$ cat config.mk
export PLATFORM = asap7
export DESIGN_NAME = arbiter_response_engine
export DESIGN_NICKNAME = d
export VERILOG_FILES = /design/src/rtl/arbiter_response_engine.sv
export SDC_FILE = /design/constraint.sdc
export NUM_CORES = 1
export LEC_CHECK = 0
export ABC_AREA = 1
export BUFFER_PORTS_ARGS = -buffer_cell BUFx2_ASAP7_75t_R
export CAP_MARGIN = 20
export CORE_MARGIN = 0.75
export CORE_UTILIZATION = 44
export CORNER = BC
export DETAILED_ROUTE_END_ITERATION = 8
export SLEW_MARGIN = 20
export SYNTH_ARGS = -nofsm -noshare
export SYNTH_HDL_FRONTEND = slang
export SYNTH_SLANG_ARGS = --single-unit
$ cat constraint.sdc
# times in ps, capacitances in fF
create_clock -name iclk -period 230 [get_ports iclk]
set_clock_uncertainty 5 [all_clocks]
set_input_delay 0 -clock iclk [delete_from_list [all_inputs] [get_ports iclk]]
set_output_delay 0 -clock iclk [all_outputs]
set_load 1 [all_outputs]
$ cat src/rtl/arbiter_response_engine.sv
// Arbiter-PUF far-end controller: drives the launch pulse and challenge
// slices into the delay line, synchronises the two racing outputs, decides
// each trial, majority-votes REPEAT trials per bit and assembles the
// N_RESP-bit response word.
//
// Handshake: a request is accepted only when istart is high while the
// engine is idle (obusy=0). There is no back-pressure; the result is
// presented by a single-cycle odone strobe, and oresponse/oerror/otie_cnt
// stay stable afterwards until the next accepted request.
module arbiter_response_engine #(
  parameter int N_STAGE       = 3,
  parameter int N_RESP        = 8,
  parameter int REPEAT        = 3,
  parameter int SETTLE_CYCLES = 4
) (
  input  logic                        iclk,
  input  logic                        irst,
  input  logic                        istart,
  input  logic [N_STAGE*N_RESP-1:0]   ichallenge,
  input  logic                        in_1,
  input  logic                        in_2,
  output logic                        opulse,
  output logic [N_STAGE-1:0]          ochallange,
  output logic [N_RESP-1:0]           oresponse,
  output logic                        odone,
  output logic                        obusy,
  output logic                        oerror,
  output logic [7:0]                  otie_cnt
);

  localparam int KW = (N_RESP > 1) ? $clog2(N_RESP) : 1;
  localparam int CW = $clog2(SETTLE_CYCLES);

  localparam logic [KW-1:0] K_LAST = KW'(N_RESP - 1);
  localparam logic [3:0]    T_LAST = 4'(REPEAT - 1);
  localparam logic [3:0]    HALF   = 4'(REPEAT / 2);
  localparam logic [CW-1:0] C_LAST = CW'(SETTLE_CYCLES - 1);

  typedef enum logic [2:0] {
    IDLE      = 3'd0,
    PRECHARGE = 3'd1,
    LAUNCH    = 3'd2,
    RACE      = 3'd3,
    RETIRE    = 3'd4,
    DONE      = 3'd5
  } state_t;

  // Current FSM state; kept as a named signal so checkers can bind to it.
  state_t state;

  logic                      s1_meta, s1, s2_meta, s2;
  logic [N_STAGE*N_RESP-1:0] chal_q;
  logic [KW-1:0]             k;
  logic [KW-1:0]             k_next;
  logic [3:0]                t;
  logic [3:0]                ones_cnt;
  logic [3:0]                ones_next;
  logic                      majority;
  logic                      vote;
  logic [CW-1:0]             cnt;
  logic [N_STAGE-1:0]        slices [N_RESP];

  // View of the latched challenge as one slice per response bit.
  for (genvar i = 0; i < N_RESP; i++) begin : g_slice
    assign slices[i] = chal_q[i*N_STAGE +: N_STAGE];
  end

  assign k_next    = k + KW'(1);
  assign ones_next = ones_cnt + {3'b000, vote};
  assign majority  = (ones_next > HALF);

  // Two-flop synchronisers for the racing delay-line outputs.
  always_ff @(posedge iclk or posedge irst) begin
    if (irst) begin
      s1_meta <= 1'b0;
      s1      <= 1'b0;
      s2_meta <= 1'b0;
      s2      <= 1'b0;
    end else begin
      s1_meta <= in_1;
      s1      <= s1_meta;
      s2_meta <= in_2;
      s2      <= s2_meta;
    end
  end

  // Request sequencing: precharge, launch, race decision, vote retirement.
  always_ff @(posedge iclk or posedge irst) begin
    if (irst) begin
      state      <= IDLE;
      chal_q     <= '0;
      k          <= '0;
      t          <= '0;
      ones_cnt   <= '0;
      vote       <= 1'b0;
      cnt        <= '0;
      opulse     <= 1'b0;
      ochallange <= '0;
      oresponse  <= '0;
      odone      <= 1'b0;
      obusy      <= 1'b0;
      oerror     <= 1'b0;
      otie_cnt   <= '0;
    end else begin
      odone <= 1'b0;
      case (state)
        IDLE: begin
          if (istart) begin
            chal_q     <= ichallenge;
            oresponse  <= '0;
            oerror     <= 1'b0;
            otie_cnt   <= '0;
            k          <= '0;
            t          <= '0;
            ones_cnt   <= '0;
            cnt        <= '0;
            ochallange <= ichallenge[N_STAGE-1:0];
            obusy      <= 1'b1;
            state      <= PRECHARGE;
          end
        end

        PRECHARGE: begin
          if (cnt == C_LAST) begin
            cnt <= '0;
            // Either line still high after precharge: the trial is void.
            if (s1 | s2) begin
              oerror <= 1'b1;
              vote   <= 1'b0;
              state  <= RETIRE;
            end else begin
              opulse <= 1'b1;
              state  <= LAUNCH;
            end
          end else begin
            cnt <= cnt + CW'(1);
          end
        end

        LAUNCH: begin
          cnt   <= '0;
          state <= RACE;
        end

        RACE: begin
          if (s1 && !s2) begin
            vote   <= 1'b1;
            opulse <= 1'b0;
            state  <= RETIRE;
          end else if (!s1 && s2) begin
            vote   <= 1'b0;
            opulse <= 1'b0;
            state  <= RETIRE;
          end else if (s1 && s2) begin
            vote     <= 1'b0;
            opulse   <= 1'b0;
            otie_cnt <= (otie_cnt == 8'hFF) ? otie_cnt : otie_cnt + 8'd1;
            state    <= RETIRE;
          end else if (cnt == C_LAST) begin
            vote   <= 1'b0;
            oerror <= 1'b1;
            opulse <= 1'b0;
            state  <= RETIRE;
          end else begin
            cnt <= cnt + CW'(1);
          end
        end

        RETIRE: begin
          cnt <= '0;
          if (t != T_LAST) begin
            t        <= t + 4'd1;
            ones_cnt <= ones_next;
            state    <= PRECHARGE;
          end else begin
            oresponse[k] <= majority;
            ones_cnt     <= '0;
            t            <= '0;
            if (k != K_LAST) begin
              k          <= k_next;
              ochallange <= slices[k_next];
              state      <= PRECHARGE;
            end else begin
              odone <= 1'b1;
              obusy <= 1'b0;
              state <= DONE;
            end
          end
        end

        DONE: begin
          state <= IDLE;
        end

        default: begin
          state <= IDLE;
        end
      endcase
    end
  end

endmodule

==> results of run 1 <==
==> routing by layer <==
| layer | vias to the layer above | share of wire [%] | global-route usage, % |
|---|---|---|---|
| M7 | - | 0 | 0 |
| M6 | 0 | 0 | 0 |
| M5 | 0 | 2.8 | 2.96 |
| M4 | 43 | 6.2 | 1.88 |
| M3 | 190 | 49 | 17.3 |
| M2 | 2473 | 42 | 20.7 |
| M1 | 1841 | - | - |
==> power groups by stage <==
stage	registers, mW	clock network [mW]	logic [mW]
after floorplan	0.717	0	0.862
after global placement	0.743	0	0.954
after detailed placement	0.742	0	0.963
after CTS	0.732	0.405	1.09
after global routing	0.734	0.418	1.18
final	0.724	0.400	1.12
==> area by class of cell <==
class / instances / area, sq um / share of cell area (%)
multi-input cells: 301 / 32.1 / 39.2
flip-flops and latches: 68 / 25.8 / 31.4
repair buffers: 181 / 13.8 / 16.8
tie cells: 68 / 2.97 / 3.62
well taps: 86 / 2.51 / 3.06
clock inverters: 1 / 0.0875 / 0.107
inverters: 56 / 2.67 / 3.25
clock buffers: 15 / 2.10 / 2.56
==> state kept, by name, summed over array words and instances, names as in the netlist, 2 cells and up <==
name        flops
k               3
ochallange      3
ones_cnt        4
oresponse       8
t               4
cnt             2
state           3
otie_cnt        8
chal_q         24
==> critical path, delay by kind of cell, from the launching register on <==
kind	cells	cell delay [ps]
DFF	1	62
and+or+nand+nor	3	56
buffers and inverters	2	39
AOI/OAI and AO/OA	1	28
==> worst paths after layout <==
kind,endpoint,slack (ps)
worst max register to register,chal_q[23],5
worst min register to register,s2,28
max in group asynchronous,oresponse[1],182
worst min-delay path,obusy,0.7
worst max-delay path,chal_q[23],5
min in group asynchronous,chal_q[7],8
==> synth_stat cells <==
master	instances
NOR2x2	4
AND3x1	6
AOI21x1	19
DFFASRHQNx1	68
INVx1	50
NAND3x1	11
OA21x2	28
INVx5	1
NAND2x1	70
OR4x1	1
NOR2x1	58
AND2x2	7
AO21x1	23
INVx3	1
NAND2x2	6
INVx4	2
TIEHIx1	1
BUFx2	9
AO22x1	1
BUFx4f	3
BUFx6f	5
OAI21x1	31
OAI22x1	3
AO32x1	2
BUFx4	1
NOR3x1	19
AOI22x1	3
AOI211x1	4
XOR2x2	5
INVx2	2
==> metrics by stage <==
step	utilization (%)	setup slack, ps	instance area (sq um)
2_1_floorplan	-	32.3	65.4
4_1_cts	59.2	9.86	81.6
3_3_place_gp	51.7	23.4	71.3
3_5_place_dp	51.7	21.5	71.3
6_report	59.5	4.50	82.1
5_1_grt	59.5	1.90	82.1
==> cell families after synthesis <==
| group | count (synthesis) | synth area share, % |
|---|---|---|
| compound gates | 114 | 20.2 |
| xor+xnor | 5 | 1.28 |
| buf+inv | 74 | 7.19 |
| flops | 68 | 41.3 |
| other cells | 1 | 0.0700 |
| simple gates | 182 | 29.9 |
==> timing repair <==
item                                    CTS  global route
setup buffers                             0             5
hold buffers                            111             0
endpoints found under the hold margin   103             0
endpoints found under the setup margin    0            13
==> key figures, run 1 <==
Placed design
  – Final GP Congestion: 0.531
  – Hpwl dp: a little over 800 um
  – PortBufs: 51
  – Placed Cells: 644

Worst hold path
  – Min-Delay Path Class: in -> reg
  – Depth of the worst hold-timing path: 5
  – Worst hold start: istart

Floorplan
  – Overall die height: 13.4 um
  – Die width: about 13 um
  – Rows: 43
  – Core Region: between 100 and 150 sq um
  – Starting Density: roughly 45%
  – IO Pins: between 50 and 60
  – Die area: roughly 180 sq um

Critical path
  – CP Class: reg -> reg
  – CP max-delay cell: DFFASRHQNx1
  – Critical path required time: between 200 and 300 ps
  – Critical-path maximum fanout: 50
  – Critical Path Sink Type: flop
  – Worst setup SP type: flop
  – Cells along the critical path: NAND2x2 -> NOR2x1 -> NAND2x1 -> BUFx6f -> OA21x2 -> BUFx2
  – Worst EP arrival: 254 ps
  – R2r startpoint: state[1]
  – Worst reg2reg path depth: 6
  – Max incr delay on CP: a little over 60 ps
  – Critical Path Source: state[1]

Global route
  – GRT Util Overall: just under 9%
  – First-pass GRT wire length: 2030 um
  – GRT Residual Overflow: 0
  – Vias in the first global route: ~4.5k
  – Largest net degree at the start of global routing: 69

Final layout
  – Commonest non-fill, non-tap cells in the layout: 163 x BUFx2, 70 x NAND2x1, 68 x DFFASRHQNx1, 68 x TIEHIx1, 58 x NOR2x1
  – Ant. Diodes: 0
  – Post-Layout Cell Count: 776
  – Share of layout cells above drive strength 1: ~37%
  – Area grow syn2layout: 31.4%
  – Final Net Count: 714
  – Filler cell count: roughly 740
  – Most common cell after layout, fill and taps aside: BUFx2

Route
  – M3 Routed Length: around 590 um
  – Vias per cell: between 5 and 6
  – Antenna Nets Post-Route: 0
  – Vias: roughly 4.5k
  – # DRC: 0
  – Routed WL: about 1200 um
  – M4 WL: ~74 um
  – DR pass1 iterations: 4
  – Routed WL per cell: 1.54 um
  – Starting DRT DRC Count: 94
  – M2 Wirelength: 501 um

Power and ir drop
  – Internal: approximately 1.3 mW
  – Flop pwr share: 32.2%
  – Switch share: about two fifths
  – Clock Power Share: approximately 18%
  – Net Sw Power: ~0.91 mW
  – LEAKAGE: between 40 and 50 nW
  – Combinational share of power: about half
  – Maximum vdd ir drop: approximately 9 mV
  – Pwr Total: between 2 and 2.5 mW
  – PwrDens: roughly 27,000 nW/um^2

STA
  – Setup violations, final: 0
  – Final hold viol count: 0
  – Clock period minus worst slack: between 200 and 250 ps
  – RSZ-0062 raised after global routing: no
  – Slew Viols, Final: 0
  – Fmax: 4430 MHz
  – Fin crit share: 98.0%
  – Max_slew headroom: between 60% and 70%
  – Worst Tran Pin Value: 101 ps
  – Hold WS: roughly 0.68 ps
  – Setup TNS: 0 ps

Job
  – Number of max-cap violations: 0

Clock network
  – CTS root buffer: BUFx4
  – CTS resizes: 0
  – Max H-tree Level: 3
  – Num CTS Buffers: 9
  – CTS tree: built
  – Clock Latency Late Sink: 48 ps
  – Worst-path clk slew: 16 ps
  – CTS sink count: 68
  – Buffer depth of the longest clock path: 2

Logic synthesis
  – Number of synthesized register bits: slightly below 70
  – YS warnings: 1
  – Top cells by area, synth: DFFASRHQNx1 41%, NAND2x1 9.8%, NOR2x1 8.1%
  – Post-synthesis cell count: 444
  – Area leader, netlist: DFFASRHQNx1
  – Yosys top cell area share: between 40% and 50%
  – Register area share after synthesis: 41.3%
  – Synth cell types: 30
  – Post-Syn Area per Cell: 0.141 sq um
  – Synthesized area: about 62 sq um

Run status
  – Status: finished clean
No activity file was read; power rests on OpenSTA's default activity.
==> inputs of run 2 (changes only) <==
--- a/config.mk
+++ b/config.mk
@@ -12,6 +12,7 @@
 export CORE_UTILIZATION = 44
 export CORNER = BC
 export DETAILED_ROUTE_END_ITERATION = 8
+export PLACE_DENSITY_LB_ADDON = 0.05
 export SLEW_MARGIN = 20
 export SYNTH_ARGS = -nofsm -noshare
 export SYNTH_HDL_FRONTEND = slang
==> run 2 against run 1 <==
Compared with the run above: the run now ends with negative hold slack unresolved; sequential share of layout area grew 0.23 points; maximum frequency rose by 2.1%; first-iteration DRC count down 8.5%; final cell count shrank 0.39%; core utilization fell by 0.43 points; critical path type unchanged; combinational power about the same; die area unchanged; hold slack got worse by 1.6 ps; critical endpoint is now chal_q[21]; worst setup slack gained 4.7 ps.
==> key figures, run 2 (synthesis results as in run 1) <==
Run status
  – Status: finished, violations left
  – Failing checks: negative hold slack

Job
  – Number of max-cap violations: 0 (unchanged)

STA
  – Fin crit share: 96.0% (-2.0 points)
  – Final setup margin: 9.16 ps (+4.66 ps)
  – Final hold viol count: 3 (+3)
  – Clock period minus worst slack: 221 ps (-4.66 ps)
  – Setup violations, final: 0 (unchanged)
  – Max_slew headroom: 61.9% (-6.7 points)
  – Worst Tran Pin Value: 122 ps (+21.5 ps)
  – Fmax: 4530 MHz (+2.1%)
  – Slew Viols, Final: 0 (unchanged)
  – Hold WS: -0.948 ps (-1.62 ps)
  – Setup TNS: 0 ps (unchanged)
  – RSZ-0062 raised after global routing: no

Route
  – DR pass1 iterations: 2 (-2)
  – Routed WL: 1190 um (-0.58%)
  – # DRC: 0 (unchanged)
  – Starting DRT DRC Count: 86 (-8.5%)
  – Vias per cell: 5.90 (+0.63%)
  – M2 Wirelength: 473 um (-5.6%)
  – Antenna Nets Post-Route: 0 (unchanged)
  – Routed WL per cell: 1.54 um (-0.20%)
  – Vias: 4,558 (+0.24%)
  – M3 Routed Length: 611 um (+4.1%)
  – M4 WL: 75 um (+1.4%)

Floorplan
  – Die area: 180 sq um (unchanged)
  – IO Pins: 52 (unchanged)
  – Core Region: 138 sq um (unchanged)
  – Starting Density: 45.3% (unchanged)
  – Overall die height: 13.4 um (unchanged)
  – Die width: 13.4 um (unchanged)
  – Rows: 43 (unchanged)

Critical path
  – Cells along the critical path: NAND2x2 -> NOR2x1 -> NAND2x1 -> BUFx6f -> OA21x2 -> BUFx2
  – Worst reg2reg path endpoint: chal_q[21]
  – R2r setup slk: 9 ps (+5 ps)
  – R2r startpoint: state[0]
  – CP Class: reg -> reg
  – Max incr delay on CP: 61 ps (about the same)
  – Worst setup SP type: flop
  – Critical Path Sink Type: flop
  – Worst reg2reg path depth: 6 (unchanged)
  – Critical path required time: 260 ps (about the same)
  – Worst EP arrival: 251 ps (-4 ps)
  – CP max-delay cell: DFFASRHQNx1
  – Critical-path maximum fanout: 37 (-26%)

Clock network
  – Buffer depth of the longest clock path: 2 (unchanged)
  – CTS sink count: 68 (unchanged)
  – Worst-path clk slew: 16 ps (about the same)
  – CTS resizes: 0 (unchanged)
  – Max H-tree Level: 3 (unchanged)
  – Num CTS Buffers: 9 (unchanged)
  – Setup bufs post-CTS: 0 (unchanged)
  – Clock Latency Late Sink: 48 ps (about the same)
  – Hold Buf Count CTS: 111 (unchanged)
  – CTS tree: built
  – CTS root buffer: BUFx4

Global route
  – GRT Residual Overflow: 0 (unchanged)
  – Vias in the first global route: 4,486 (-0.067%)
  – First-pass GRT wire length: 2010 um (-0.99%)
  – Largest net degree at the start of global routing: 69 (unchanged)
  – GRT Util Overall: 8.75% (+0.0093 points)

Power and ir drop
  – LEAKAGE: 40.7 nW (-1.8%)
  – Flop pwr share: 33.3% (+1.1 points)
  – Clock Power Share: 16.6% (-1.2 points)
  – Switch share: 41.5% (+0.94 points)
  – Maximum vdd ir drop: 8.64 mV (-2.7%)
  – Internal: 1.29 mW (-3.7%)
  – PwrDens: 27,000 nW/um^2 (-1.4%)
  – Net Sw Power: 0.913 mW (+0.14%)
  – Combinational share of power: 50.0% (about the same)

Placed design
  – PortBufs: 51 (unchanged)
  – Hpwl dp: 820 um (+1.3%)
  – Place WS: 23.9 ps (+2.38 ps)
  – Final GP Congestion: 0.531 (about the same)

Final layout
  – Area grow syn2layout: 30.5%
  – Largest Register: chal_q
  – Final Net Count: 711 (-0.42%)
  – Max reg flops: 24 (unchanged)
  – Share of layout cells above drive strength 1: 36.5% (-0.28 points)
  – Most common cell after layout, fill and taps aside: BUFx2
  – Largest registers: chal_q: 24 flops, oresponse: 8 flops, otie_cnt: 8 flops
  – Commonest non-fill, non-tap cells in the layout: 163 x BUFx2, 70 x NAND2x1, 68 x DFFASRHQNx1, 68 x TIEHIx1, 58 x NOR2x1
  – Ant. Diodes: 0 (unchanged)

Worst hold path
  – Min-Delay Path Class: in -> async
[run 2: per-layer routing]
metal	vias to the layer above	part of all wire, %	GRT usage, %
M7	-	0	0
M6	0	0	0
M5	0	2.4	2.96
M4	34	6.3	2.06
M3	180	51	17.8
M2	2509	40	19.9
M1	1835	-	-
[run 2: power groups by stage]
stage               Clock [mW]  Sequential (mW)  Combinational (mW)
detailed placement           0            0.743               0.969
CTS                      0.369            0.734                1.10
global route             0.383            0.743                1.16
finish                   0.366            0.734                1.10
global placement             0            0.742               0.963
floorplan                    0            0.717               0.862
[run 2: cell type report]
type	instances	area [sq um]
clock buffers	14	1.81
multi-input cells	301	32.1
well taps	86	2.51
tie cells	68	2.97
repair buffers	178	13.4
fillers	762	56.4
inverters	56	2.67
flip-flops and latches	68	25.8
clock inverters	2	0.160
[run 2: worst max path at each step]
stage                        start      endpoint  slack, ps  depth (start not counted)
after floorplan           state[1]  oresponse[3]         32                          6
after global placement    state[1]         obusy         26                          8
after global routing      state[2]    chal_q[14]          2                          7
final                     state[0]    chal_q[21]          9                          6
after CTS                 state[0]    chal_q[21]         18                          6
after detailed placement  state[1]         obusy         24                          8
[run 2: critical path, delay by kind of cell, from the launching register on]
family	cells	cell delay, ps
compound gates	1	25
buf+inv	2	37
flops	1	61
simple gates	3	61
[run 2: stage by stage]
stage,hold slack [ps],area (sq um),std cells,power [mW],util [%]
2_1_floorplan,-15.0,65.4,511,1.58,-
3_3_place_gp,-3.97,71.4,646,1.71,51.8
3_5_place_dp,-3.85,71.4,646,1.71,51.8
4_1_cts,1.41,81.5,773,2.20,59.1
5_1_grt,2.25,81.5,773,2.29,59.1
6_report,-0.948,81.5,773,2.20,59.1
==> inputs of run 3 (changes only) <==
--- a/config.mk
+++ b/config.mk
@@ -8,11 +8,14 @@
 export ABC_AREA = 1
 export BUFFER_PORTS_ARGS = -buffer_cell BUFx2_ASAP7_75t_R
 export CAP_MARGIN = 20
+export CORE_ASPECT_RATIO = 1.25
 export CORE_MARGIN = 0.75
 export CORE_UTILIZATION = 44
 export CORNER = BC
 export DETAILED_ROUTE_END_ITERATION = 8
+export GPL_TIMING_DRIVEN = 0
 export PLACE_DENSITY_LB_ADDON = 0.05
+export SETUP_SLACK_MARGIN = 20.0
 export SLEW_MARGIN = 20
 export SYNTH_ARGS = -nofsm -noshare
 export SYNTH_HDL_FRONTEND = slang
==> run 3 against run 2 <==
Compared with the run above: the run now ends clean; final cell count up 2.5%; clock power shrank 13%; largest power group unchanged; flip-flop and latch count unchanged; non-clock buffer count rose by 8; register-to-register slack improved by 18 ps; design area grew 1.7%; clock-buffer cell count did not move; critical endpoint is now otie_cnt[3]; sequential power decreased by 3.0%; core utilization fell by 0.21 points; die area up 0.12%; critical path type unchanged; first-iteration DRC count down 12%.
==> key figures, run 3 (synthesis results as in run 1) <==
Power and ir drop
  – Pwr Total: 2.10 mW (-4.7%)
  – LEAKAGE: 41.6 nW (+2.1%)
  – Maximum vdd ir drop: 7.94 mV (-8.1%)
  – PwrDens: 25,300 nW/um^2 (-6.3%)

Clock network
  – Worst-path clk slew: 16 ps (about the same)
  – Num CTS Buffers: 9 (unchanged)
  – Buffer depth of the longest clock path: 2 (unchanged)
  – CTS tree: built
  – Max H-tree Level: 3 (unchanged)
  – CTS root buffer: BUFx4
  – Clock Latency Late Sink: 47 ps (about the same)
  – CTS sink count: 68 (unchanged)

Critical path
  – Critical Path Source: state[0]
  – Cells along the critical path: BUFx3 -> NAND2x2 -> NOR2x2 -> INVx1 -> OAI21x1 -> BUFx6f -> NAND2x2 -> INVx3 -> OAI21x1
  – Critical path required time: 258 ps (-2 ps)
  – Max incr delay on CP: 48 ps (-13 ps)
  – Worst reg2reg path depth: 9 (+3)
  – R2r setup slk: 27 ps (+18 ps)
  – Critical-path maximum fanout: 9 (-76%)
  – Critical Path Stages: 9 (+3)
  – Worst EP arrival: 230 ps (-20 ps)
  – CP Class: reg -> reg
  – Critical path buffers and inverters: 4 (+2)
  – Crit path max-delay family: buffers and inverters
  – Worst setup SP type: flop
  – Worst reg2reg path endpoint: otie_cnt[3]
  – R2r startpoint: state[0]
  – Crit path capture: otie_cnt[3]
  – Critical Path Sink Type: flop
  – CP max-delay cell: DFFASRHQNx1

Final layout
  – Area grow syn2layout: 32.7%
  – Largest Register: chal_q
  – Commonest non-fill, non-tap cells in the layout: 172 x BUFx2, 70 x NAND2x1, 68 x DFFASRHQNx1, 68 x TIEHIx1, 56 x NOR2x1
  – Filler cell count: 747 (-2.0%)
  – Most common cell after layout, fill and taps aside: BUFx2
  – Largest registers: chal_q: 24 flops, oresponse: 8 flops, otie_cnt: 8 flops
  – Max reg flops: 24 (unchanged)
  – Final Net Count: 719 (+1.1%)
  – Ant. Diodes: 0 (unchanged)
  – Share of layout cells above drive strength 1: 37.5% (+0.93 points)

STA
  – Setup TNS: 0 ps (unchanged)
  – Fin crit share: 88.1% (-7.9 points)
  – Clock period minus worst slack: 203 ps (-18.3 ps)
  – Fmax: 4940 MHz (+9.0%)
  – Slew Viols, Final: 0 (unchanged)
  – Worst Tran Pin Value: 72.7 ps (-49.3 ps)
  – Final hold viol count: 0 (-3)
  – Setup violations, final: 0 (unchanged)
  – RSZ-0062 raised after global routing: yes
  – Max_slew headroom: 77.3% (+15 points)

Worst hold path
  – Min-Delay Path Class: in -> reg

Route
  – Vias per cell: 5.71 (-3.1%)
  – Antenna Nets Post-Route: 0 (unchanged)
  – Routed WL per cell: 1.52 um (-1.1%)
  – # DRC: 0 (unchanged)
  – Starting DRT DRC Count: 76 (-12%)
  – DR pass1 iterations: 5 (+3)
  – Vias: 4,525 (-0.72%)
  – Routed WL: 1210 um (+1.3%)

Floorplan
  – Starting Density: 44.4% (-0.91 points)
  – Die width: 12.2 um (-9.4%)
  – Die area: 180 sq um (+0.12%)
  – Rows: 49 (+14%)
  – Core Region: 141 sq um (+2.0%)
  – IO Pins: 52 (unchanged)
  – Overall die height: 14.8 um (+10%)

Global route
  – Largest net degree at the start of global routing: 33 (-52%)
  – Vias in the first global route: 4,430 (-1.2%)
  – GRT Residual Overflow: 0 (unchanged)
  – First-pass GRT wire length: 2030 um (+1.0%)
  – GRT Util Overall: 8.53% (-0.21 points)

Placed design
  – Final GP Congestion: 0.544 (+2.5%)
  – Hpwl dp: 834 um (+1.7%)
  – PortBufs: 51 (unchanged)

Run status
  – Status: finished clean

Job
  – Number of max-cap violations: 0 (unchanged)
## run 3: cell count changes in the layout (fill, tap and decap cells not counted), moves of 2 or more
cell	before	now
BUFx16f	0	2
NOR2x2	4	6
NOR2x1	58	56
BUFx4f	0	3
BUFx3	12	5
BUFx2	163	172
BUFx12	2	0
## run 3: how the worst min path moves through the flow
stage,start,end,slack [ps],depth (start not counted)
finish,ichallenge[2],chal_q[2],2,5
global route,ichallenge[2],chal_q[2],0.3,5
CTS,ichallenge[1],chal_q[1],0.5,5
detailed placement,in_2,s2_meta,-4,1
global placement,in_1,s1_meta,-4,1
floorplan,in_1,s1_meta,-15,0
## run 3: final cells by class
| type | instances | area [sq um] | share of cell area (%) |
|---|---|---|---|
| multi-input cells | 301 | 32.3 | 38.9 |
| tie cells | 68 | 2.97 | 3.59 |
| well taps | 98 | 2.86 | 3.45 |
| inverters | 56 | 2.67 | 3.22 |
| flip-flops and latches | 68 | 25.8 | 31.1 |
| plain buffers | 18 | 1.84 | 2.22 |
| repair buffers | 168 | 12.8 | 15.5 |
| clock inverters | 1 | 0.0729 | 0.0880 |
| clock buffers | 14 | 1.59 | 1.92 |
## run 3: where the power goes
part	internal, mW	total, mW	switching, mW
registers	0.581	0.712	0.131
clock network	0.165	0.319	0.154
logic	0.463	1.06	0.602
total	1.21	2.10	0.887
## run 3: worst reg2reg max path, stage delays in order, from the launching register on
cell and delay (ps):
DFFASRHQNx1 48, BUFx3 21, NAND2x2 15, NOR2x2 16, INVx1 12, OAI21x1 10
BUFx6f 19, NAND2x2 17, INVx3 14, OAI21x1 13
## run 3: per-layer routing
| layer | track usage (%) | up-vias | wire length [um] |
|---|---|---|---|
| M1 | - | 1850 | - |
| M2 | 18.7 | 2501 | 475 |
| M3 | 18.5 | 145 | 643 |
| M4 | 2.20 | 29 | 65 |
| M5 | 1.98 | 0 | 22 |
| M6 | 0 | 0 | 0 |
| M7 | 0 | - | 0 |
## run 3: through the flow
step           std cells  cell area [sq um]  hold slack, ps  setup slack, ps  utilization [%]
2_1_floorplan        511               65.4           -15.0             32.3                -
3_3_place_gp         660               72.0           -3.88             16.7             51.1
3_5_place_dp         662               72.6           -3.84             18.5             51.6
4_1_cts              790               82.6           0.487             20.4             58.7
5_1_grt              792               82.9           0.267             19.5             58.9
6_report             792               82.9            2.15             27.4             58.9
## run 3: repair_timing
item	4_1_cts	5_1_grt
pin swaps	0	4
endpoints found under the hold margin	73	0
resized for setup	0	2
setup endpoints to repair	20	10
setup buffers	3	2
hold buffers	110	0
